`src/rtl/hazard_controller.sv`:
```
// Pipeline hazard controller: load-use stalls, branch flushes, memory freeze,
// halt and timeout. Optional perf counters via `define HAZARD_PERF_CNT_EN.
module hazard_controller #(
  parameter int MEM_TIMEOUT = 16
) (
  input  logic        clk,
  input  logic        reset,
  input  logic [4:0]  id_rs,
  input  logic [4:0]  id_rt,
  input  logic [4:0]  ex_rt,
  input  logic        ex_mem_read,
  input  logic        id_branch_taken,
  input  logic        id_jump,
  input  logic        mem_req,
  input  logic        mem_ready,
  input  logic        halt_req,
  output logic        pc_write,
  output logic        ifid_write,
  output logic        idex_write,
  output logic        exmem_write,
  output logic        ifid_flush,
  output logic        idex_bubble,
  output logic        memwb_bubble,
  output logic        halted,
  output logic        mem_timeout,
  output logic [31:0] cycle_cnt,
  output logic [31:0] stall_cnt,
  output logic [31:0] flush_cnt
);

  localparam int WW = $clog2(MEM_TIMEOUT + 1);

  typedef enum logic [1:0] {
    S_START,
    S_RUN,
    S_WAIT,
    S_HALT
  } state_t;

  state_t          r_state;
  logic [WW-1:0]   r_wait;
  logic            r_halted;
  logic            r_tout;

  logic            w_active;
  logic            w_freeze;
  logic            w_hit;
  logic            w_loaduse;
  logic            w_flush;
  logic            w_tout;

  // MEM_WAIT behaves like RUN once mem_ready releases the freeze.
  assign w_active  = (r_state == S_RUN) | (r_state == S_WAIT);
  assign w_freeze  = w_active & mem_req & ~mem_ready;
  assign w_hit     = ex_mem_read & (|ex_rt) &
                     ((ex_rt == id_rs) | (ex_rt == id_rt));
  assign w_loaduse = w_active & ~w_freeze & w_hit;
  assign w_flush   = w_active & ~w_freeze & ~w_loaduse &
                     (id_branch_taken | id_jump);
  assign w_tout    = w_freeze & (r_wait == WW'(MEM_TIMEOUT - 1));

  // Controller FSM with registered halt/timeout status.
  always_ff @(posedge clk or posedge reset) begin
    if (reset) begin
      r_state  <= S_START;
      r_wait   <= '0;
      r_halted <= 1'b0;
      r_tout   <= 1'b0;
    end else begin
      unique case (r_state)
        S_START: begin
          r_state <= S_RUN;
          r_wait  <= '0;
        end
        S_RUN, S_WAIT: begin
          if (w_freeze) begin
            if (w_tout) begin
              r_state  <= S_HALT;
              r_halted <= 1'b1;
              r_tout   <= 1'b1;
            end else begin
              r_state <= S_WAIT;
              r_wait  <= r_wait + WW'(1);
            end
          end else begin
            r_wait <= '0;
            if (halt_req) begin
              r_state  <= S_HALT;
              r_halted <= 1'b1;
            end else begin
              r_state <= S_RUN;
            end
          end
        end
        S_HALT: begin
          r_state <= S_HALT;
        end
      endcase
    end
  end

  assign halted      = r_halted;
  assign mem_timeout = r_tout;

  // Stage enables and NOP inserts; the selectors are mutually exclusive.
  always_comb begin
    pc_write     = 1'b1;
    ifid_write   = 1'b1;
    idex_write   = 1'b1;
    exmem_write  = 1'b1;
    ifid_flush   = 1'b0;
    idex_bubble  = 1'b0;
    memwb_bubble = 1'b0;
    unique case (1'b1)
      (r_state == S_START): begin
        pc_write     = 1'b0;
        ifid_write   = 1'b0;
        idex_write   = 1'b0;
        exmem_write  = 1'b0;
        ifid_flush   = 1'b1;
        idex_bubble  = 1'b1;
        memwb_bubble = 1'b1;
      end
      (r_state == S_HALT): begin
        pc_write    = 1'b0;
        ifid_write  = 1'b0;
        ifid_flush  = 1'b1;
        idex_bubble = 1'b1;
      end
      w_freeze: begin
        pc_write     = 1'b0;
        ifid_write   = 1'b0;
        idex_write   = 1'b0;
        exmem_write  = 1'b0;
        memwb_bubble = 1'b1;
      end
      w_loaduse: begin
        pc_write    = 1'b0;
        ifid_write  = 1'b0;
        idex_bubble = 1'b1;
      end
      w_flush: begin
        ifid_flush = 1'b1;
      end
      default: begin
        pc_write = 1'b1;
      end
    endcase
  end

`ifdef HAZARD_PERF_CNT_EN
  logic [31:0] r_cyc;
  logic [31:0] r_stall;
  logic [31:0] r_flush;

  // Performance counters, wrapping modulo 2^32.
  always_ff @(posedge clk or posedge reset) begin
    if (reset) begin
      r_cyc   <= '0;
      r_stall <= '0;
      r_flush <= '0;
    end else begin
      if (w_active)
        r_cyc <= r_cyc + 32'd1;
      if (w_freeze | w_loaduse)
        r_stall <= r_stall + 32'd1;
      if ((r_state == S_RUN) & w_flush)
        r_flush <= r_flush + 32'd1;
    end
  end

  assign cycle_cnt = r_cyc;
  assign stall_cnt = r_stall;
  assign flush_cnt = r_flush;
`else
  assign cycle_cnt = 32'd0;
  assign stall_cnt = 32'd0;
  assign flush_cnt = 32'd0;
`endif

endmodule

```
`config.mk`:
```
export PLATFORM = asap7
export DESIGN_NAME = hazard_controller
export DESIGN_NICKNAME = d
export VERILOG_FILES = /design/src/rtl/hazard_controller.sv
export SDC_FILE = /design/constraint.sdc
export NUM_CORES = 1
export LEC_CHECK = 0
export BUFFER_PORTS_ARGS = -buffer_cell BUFx2_ASAP7_75t_R
export CORE_MARGIN = 1
export CORE_UTILIZATION = 39
export CORNER = BC
export CTS_BUF_LIST = BUFx16f_ASAP7_75t_R
export DETAILED_ROUTE_END_ITERATION = 6
export PLACE_DENSITY_LB_ADDON = 0.05
export SYNTH_ARGS = -nofsm -noshare
export SYNTH_HDL_FRONTEND = slang
export SYNTH_SLANG_ARGS = --single-unit
```
`constraint.sdc`:
```
# times in ps, capacitances in fF
create_clock -name clk -period 190 [get_ports clk]
set_clock_uncertainty 20 [all_clocks]
set_input_delay 19 -clock clk [delete_from_list [all_inputs] [get_ports clk]]
set_output_delay 19 -clock clk [all_outputs]
set_load 2 [all_outputs]
```
==> results of run 1 <==
[registers in the layout, indices dropped and copies added, names as in the netlist]
name,cells
halted,1
r_wait,5
r_state,2
mem_timeout,1
[worst min-delay path, cell delays in order]
cell and delay, ps:
BUFx2 14, AO21x1 16, AO21x1 14
[cells in the mapped netlist (all sizes together)]
cell	n	area, sq um
BUF	98	7.14
OR3	3	0.262
AO21	9	0.846
NAND2	3	0.262
TIEHI	1	0.0437
OAI21	6	0.700
OA21	4	0.408
DFFASRHQN	9	3.41
XOR2	11	1.79
NOR2	2	0.175
AOI22	1	0.146
AND2	2	0.175
OA33	1	0.146
OR5	3	0.350
TIELO	1	0.0437
AND3	2	0.306
INV	10	0.467
OR4	1	0.102
[cell type report]
cell class,count,area share [%]
clock buffer,3,4.81
clock inverter,1,0.219
inverter,10,2.48
multi-input combinational,48,28.9
sequential,9,17.1
tap,46,6.71
tie,105,23.0
timing repair buffer,42,16.9
[routing by layer]
layer	vias up	track usage, %
M4	65	4.00
M7	-	0
M6	0	0
M3	136	9.60
M2	535	10.1
M5	0	6.13
M1	426	-
[what timing repair did]
item	in CTS	in global routing
setup buffers	0	2
pin swaps	1	0
hold buffers	3	0
endpoints found under the setup margin	4	6
endpoints found under the hold margin	10	0
resized for setup	3	10
[stage by stage]
step                utilization [%]  area, sq um  power (mW)  setup TNS [ps]
CTS                            48.6         19.5       0.511           -20.4
finish                         49.7         20.0       0.547           -10.5
global route                   49.7         20.0       0.566           -35.0
floorplan                         -         21.4       0.295         -0.0933
detailed placement             45.4         18.3       0.320               0
global placement               45.4         18.3       0.321               0
[worst max path at each step]
| stage | end | slack (ps) | cells past startpoint |
|---|---|---|---|
| CTS | exmem_write | -7 | 5 |
| global route | exmem_write | -10 | 5 |
| global placement | ifid_flush | 12 | 6 |
| detailed placement | ifid_flush | 12 | 6 |
| finish | exmem_write | -4 | 5 |
| floorplan | idex_write | -0.09 | 5 |
[cell families (layout without fill, tap and decap cells)]
group | Yosys count | after routing
flip-flops | 9 | 9
AND/OR/NAND/NOR | 16 | 16
other | 2 | 105
XOR/XNOR | 11 | 11
AO/OA/AOI/OAI | 21 | 21
buffers and inverters | 108 | 56
[power by group]
part / leakage (nW) / internal [mW] / switching, mW / total (mW)
clock: 0.995 / 0.145 / 0.0380 / 0.183
sequential: 0.991 / 0.0724 / 0.00942 / 0.0818
combinational: 7.87 / 0.138 / 0.145 / 0.283
==> flow_summary.yaml, run 1 <==
run_status:
  status: "finished, violations left"
  failed_checks: "setup timing"
hold_path:
  hp-class: "in -> reg"
  hold_path_end: "r_state[1]$_DFF_PP0_"
  worstHoldPathCells: 3
  min-delay-start: "mem_req"
cts:
  cts_root_buf: "BUFx16f"
  clockBufferDepth: 2
  cts_tree: "built"
  clkSinkCount: 9
  htree_num_levels: 1
  clk_pin_slew_ps: 6
  clk_latency_ps: 27
  numCtsBuffers: 3
detailed_routing:
  top_layer: "M5"
  drcViolationCount: 0
  drtIter0Drc: 24
  drt-vias-per-instance: 4.40
  wl_m2_um: 112
  drt_pass1_iterations: 2
  ant_nets: 0
  wl_m4_um: 50
  drt-total-wl_um: 350
  wl_per_cell_um: 1.33
  dr_wl_m3_um: 128
  vias: 1162
floorplan:
  core-area_sq_um: 40.2
  die-area_sq_um: 73.3
  initial_core_util_pct: 41.7
  die_x_um: 8.56
  fp-row-count: 23
  die-height_um: 8.56
  io_pins: 128
final_layout:
  final_nets: 242
  multiInputGateArea_sq_um: 5.77
  instances_no_fill: 264
  final_common_cell: "TIELOx1"
  layout_common_cells: "TIELOx1, BUFx2, BUFx3"
  area_growth_pct: 19.2
  drive_gt1_share_pct: 31.7
  seqCellArea_sq_um: 3.41
  nFillCells: 241
  num_antenna_cells: 0
setup_path:
  critical_path.max_stage_delay_ps: 45
  critPathLaunchType: "flip-flop"
  worstPathMaxFanout: 2
  crit_chain: "XOR2x1 > AND3x4 > AO21x2 > INVx3 > BUFx3"
  path_class: "reg -> out"
  worst-r2r-cell-count: 6
  timing.critical_path.buf_inv: 2
  regToRegStartpoint: "r_state[0]$_DFF_PP0_"
  ff2ff_setup_slack_ps: 19
  crit_path_end_kind: "primary output"
  path_delay_family: "flip-flops"
  r2r-end: "r_wait[1]$_DFFE_PP0P_"
  crit_required_ps: 151
  setup.worst_path.start: "r_state[1]$_DFF_PP0_"
  worstPathArrival_ps: 155
  crit_slowest_cell: "DFFASRHQNx1"
sta:
  holdWs_ps: 6.48
  slew_violations: 0
  finalCriticalPeriod_ps: 194
  hold_violations: 0
  finalSetupViolations: 3
  tightest_slew_ps: 55.8
  period_share_pct: 102
  rsz0062_at_grt: "true"
  relSlewSlack_pct: 82.5
  setup_slack_ps: -4.37
  max_freq_mhz: 5140
yosys:
  seq_area_frac_synth_pct: 20.3
  synth-seq-cells: 9
  synth_compound_gate_area_share_pct: 13.4
  yosys_warnings: 1
  syn_inst: 167
  synth_xor_area_share_pct: 10.7
  ys_types: 22
  syn_avg_cell_area_sq_um: 0.100
  netlist_area_sq_um: 16.8
  synth_fa_ha_area_share_pct: 0
  synth-simple-area-share_pct: 9.73
  synth_comb_area_leader: "buffers and inverters"
pwr:
  p_leak_nw: 9.85
  ir_worst_vdd_mv: 7.47
  power_density_nw_per_um2: 27300
placement:
  port_buffers: 31
  dpl.hpwl_um: 321
  gp_congestion: 0.521
  place_worst_setup_slack_ps: 12.4
  place_inst: 255
run:
  maxCapViolCount: 0
global_routing:
  grt_pass1_wl_um: 559
  grt_pass1_vias: 1246
  grt_max_degree: 10
  groute.usage.overall_pct: 5.90
  grt_overflow: 0
No activity file was read; power rests on OpenSTA's default activity.
==> run 2, diff against run 1 <==
--- a/config.mk
+++ b/config.mk
@@ -10,6 +10,7 @@
 export CORE_UTILIZATION = 39
 export CORNER = BC
 export CTS_BUF_LIST = BUFx16f_ASAP7_75t_R
+export CTS_CLUSTER_DIAMETER = 20
 export DETAILED_ROUTE_END_ITERATION = 6
 export PLACE_DENSITY_LB_ADDON = 0.05
 export SYNTH_ARGS = -nofsm -noshare
==> constraint.sdc (replaced) <==
# times in ps, capacitances in fF
create_clock -name clk -period 190 [get_ports clk]
set_clock_uncertainty 20 [all_clocks]
set_input_delay 19 -clock clk [delete_from_list [all_inputs] [get_ports clk]]
set_output_delay 19 -clock clk [all_outputs]
set_load 1 [all_outputs]
==> run 2 against run 1 <==
The flow still finishes with violations (setup timing). Routed wire length is 2.9% higher. Clock-buffer cell count unchanged. First-iteration DRC count down 63%. Power is 6.7% lower. Highest routed layer unchanged. Die area unchanged. Clock power is essentially flat. Critical path depth stayed put. Worst hold slack got worse by 0.51 ps. Global-route usage increased by 0.34 points.
==> flow_summary.yaml, run 2 (synthesis results as in run 1) <==
detailed_routing:
  wl_m4_um: 58
  wl_per_cell_um: 1.36
  drt_pass1_iterations: 2
  drcViolationCount: 0
  vias: 1159
  dr_wl_m3_um: 136
  ant_nets: 0
  drt-vias-per-instance: 4.39
  drt-total-wl_um: 360
  drtIter0Drc: 9
  wl_m2_um: 103
cts:
  clockBufferDepth: 2
  clk_latency_ps: 27
  cts_tree: "built"
  cts_root_buf: "BUFx16f"
  clk_pin_slew_ps: 6
  htree_num_levels: 1
  numCtsBuffers: 3
  clkSinkCount: 9
setup_path:
  critPathLaunchType: "flip-flop"
  r2r-end: "r_wait[1]$_DFFE_PP0P_"
  regToRegStartpoint: "r_state[1]$_DFF_PP0_"
  crit_required_ps: 151
  worstPathMaxFanout: 2
  ff2ff_setup_slack_ps: 15
  critical_path.max_stage_delay_ps: 45
  crit_chain: "XOR2x1 > AND3x4 > AO21x2 > INVx3 > BUFx3"
  crit_path_end_kind: "primary output"
  crit_slowest_cell: "DFFASRHQNx1"
  worst-r2r-cell-count: 6
  path_delay_family: "flip-flops"
  timing.critical_path.buf_inv: 2
  path_class: "reg -> out"
  worstPathArrival_ps: 154
final_layout:
  num_antenna_cells: 0
  final_nets: 242
  largestRegisters: "r_wait: 5 flops, r_state: 2 flops"
  drive_gt1_share_pct: 31.7
  largest_register_ffs: 5
  seqCellArea_sq_um: 3.41
  nFillCells: 250
  final_common_cell: "TIELOx1"
  multiInputGateArea_sq_um: 5.77
  layout_common_cells: "TIELOx1, BUFx2, BUFx3"
  largest_register: "r_wait"
  area_growth_pct: 18.6
pwr:
  ir_worst_vdd_mv: 7.01
  power_density_nw_per_um2: 25600
  finalPower_uw: 510
  power_frac_clock_pct: 36.0
  switching_share_pct: 32.8
  internal_power_uw: 343
  p_switching_uw: 167
  p_seq_share_pct: 16.0
  p_leak_nw: 9.70
  comb_power_share_pct: 48.0
sta:
  period_share_pct: 102
  finalCriticalPeriod_ps: 193
  max_freq_mhz: 5180
  setup-tns-final_ps: -7.22
  rsz0062_at_grt: "true"
  hold_violations: 0
  setup_slack_ps: -3.21
  relSlewSlack_pct: 82.0
  finalSetupViolations: 3
  tightest_slew_ps: 57.7
  slew_violations: 0
floorplan:
  initial_core_util_pct: 41.7
  die-area_sq_um: 73.3
  core-area_sq_um: 40.2
  die-height_um: 8.56
  fp-row-count: 23
  io_pins: 128
  die_x_um: 8.56
hold_path:
  hp-class: "in -> reg"
  hold_path_end: "r_state[1]$_DFF_PP0_"
  worstHoldPathCells: 3
  min-delay-start: "mem_req"
global_routing:
  grt_pass1_wl_um: 585
  groute.usage.overall_pct: 6.24
  grt_overflow: 0
  grt_pass1_vias: 1311
  grt_max_degree: 10
placement:
  dpl.hpwl_um: 329
  port_buffers: 31
  gp_congestion: 0.516
run_status:
  failed_checks: "setup timing"
  status: "finished, violations left"
run:
  maxCapViolCount: 0
-- run 2: cell count changes in the layout (fill, tap and decap cells not counted) --
cell    before  now
BUFx6f       2    1
BUFx3       12   11
BUFx2       28   30
INVx3        2    1
INVx2        0    1
-- run 2: layout make-up --
class	instances	area share, %
timing repair buffer	42	16.6
clock inverter	1	0.220
clock buffer	3	4.84
tap	46	6.74
inverter	10	2.42
tie	105	23.1
sequential	9	17.1
multi-input combinational	48	29.0
-- run 2: worst max-delay path by stage --
stage / startpoint / cells after the start / slack [ps] / end
floorplan: r_state[0]$_DFF_PP0_ / 5 / 4 / idex_write
global placement: ex_rt[3] / 6 / 14 / ifid_flush
detailed placement: ex_rt[4] / 6 / 14 / ifid_flush
CTS: r_state[1]$_DFF_PP0_ / 5 / -5 / idex_write
global route: r_state[1]$_DFF_PP0_ / 5 / -9 / idex_write
finish: r_state[0]$_DFF_PP0_ / 5 / -3 / exmem_write
-- run 2: tightest hold or removal path: cells and delay by family --
family,cells,cell delay (ps)
compound gates,2,30
buf+inv,1,14
-- run 2: power by group through the flow --
stage	sequential [mW]	clock, mW	combinational [mW]
floorplan	0.0929	0	0.175
global placement	0.0826	0	0.214
detailed placement	0.0827	0	0.214
CTS	0.0821	0.185	0.230
global route	0.0826	0.188	0.258
finish	0.0818	0.184	0.245
-- run 2: per-layer routing --
| layer | GRT usage (%) | share of wire [%] |
|---|---|---|
| M2 | 9.59 | 29 |
| M3 | 10.7 | 38 |
| M4 | 4.55 | 16 |
| M5 | 6.64 | 17 |
| M6 | 0 | 0 |
| M7 | 0 | 0 |
-- run 2: repair_timing --
action,CTS,global route
resized for setup,3,5
setup buffers,2,0
pin swaps,0,0
endpoints found under the hold margin,10,0
setup endpoints to repair,4,7
hold buffers,3,0
-- run 2: stage by stage --
stage | setup slack, ps | util (%) | std cells | area (sq um) | hold slack [ps]
2_1_floorplan | 3.69 | - | 270 | 21.3 | -3.86
3_3_place_gp | 14.1 | 45.4 | 255 | 18.3 | 11.8
3_5_place_dp | 14.2 | 45.4 | 255 | 18.3 | 11.7
4_1_cts | -4.72 | 49.0 | 264 | 19.7 | 5.73
5_1_grt | -8.56 | 49.5 | 264 | 19.9 | 7.25
6_report | -3.21 | 49.5 | 264 | 19.9 | 5.97
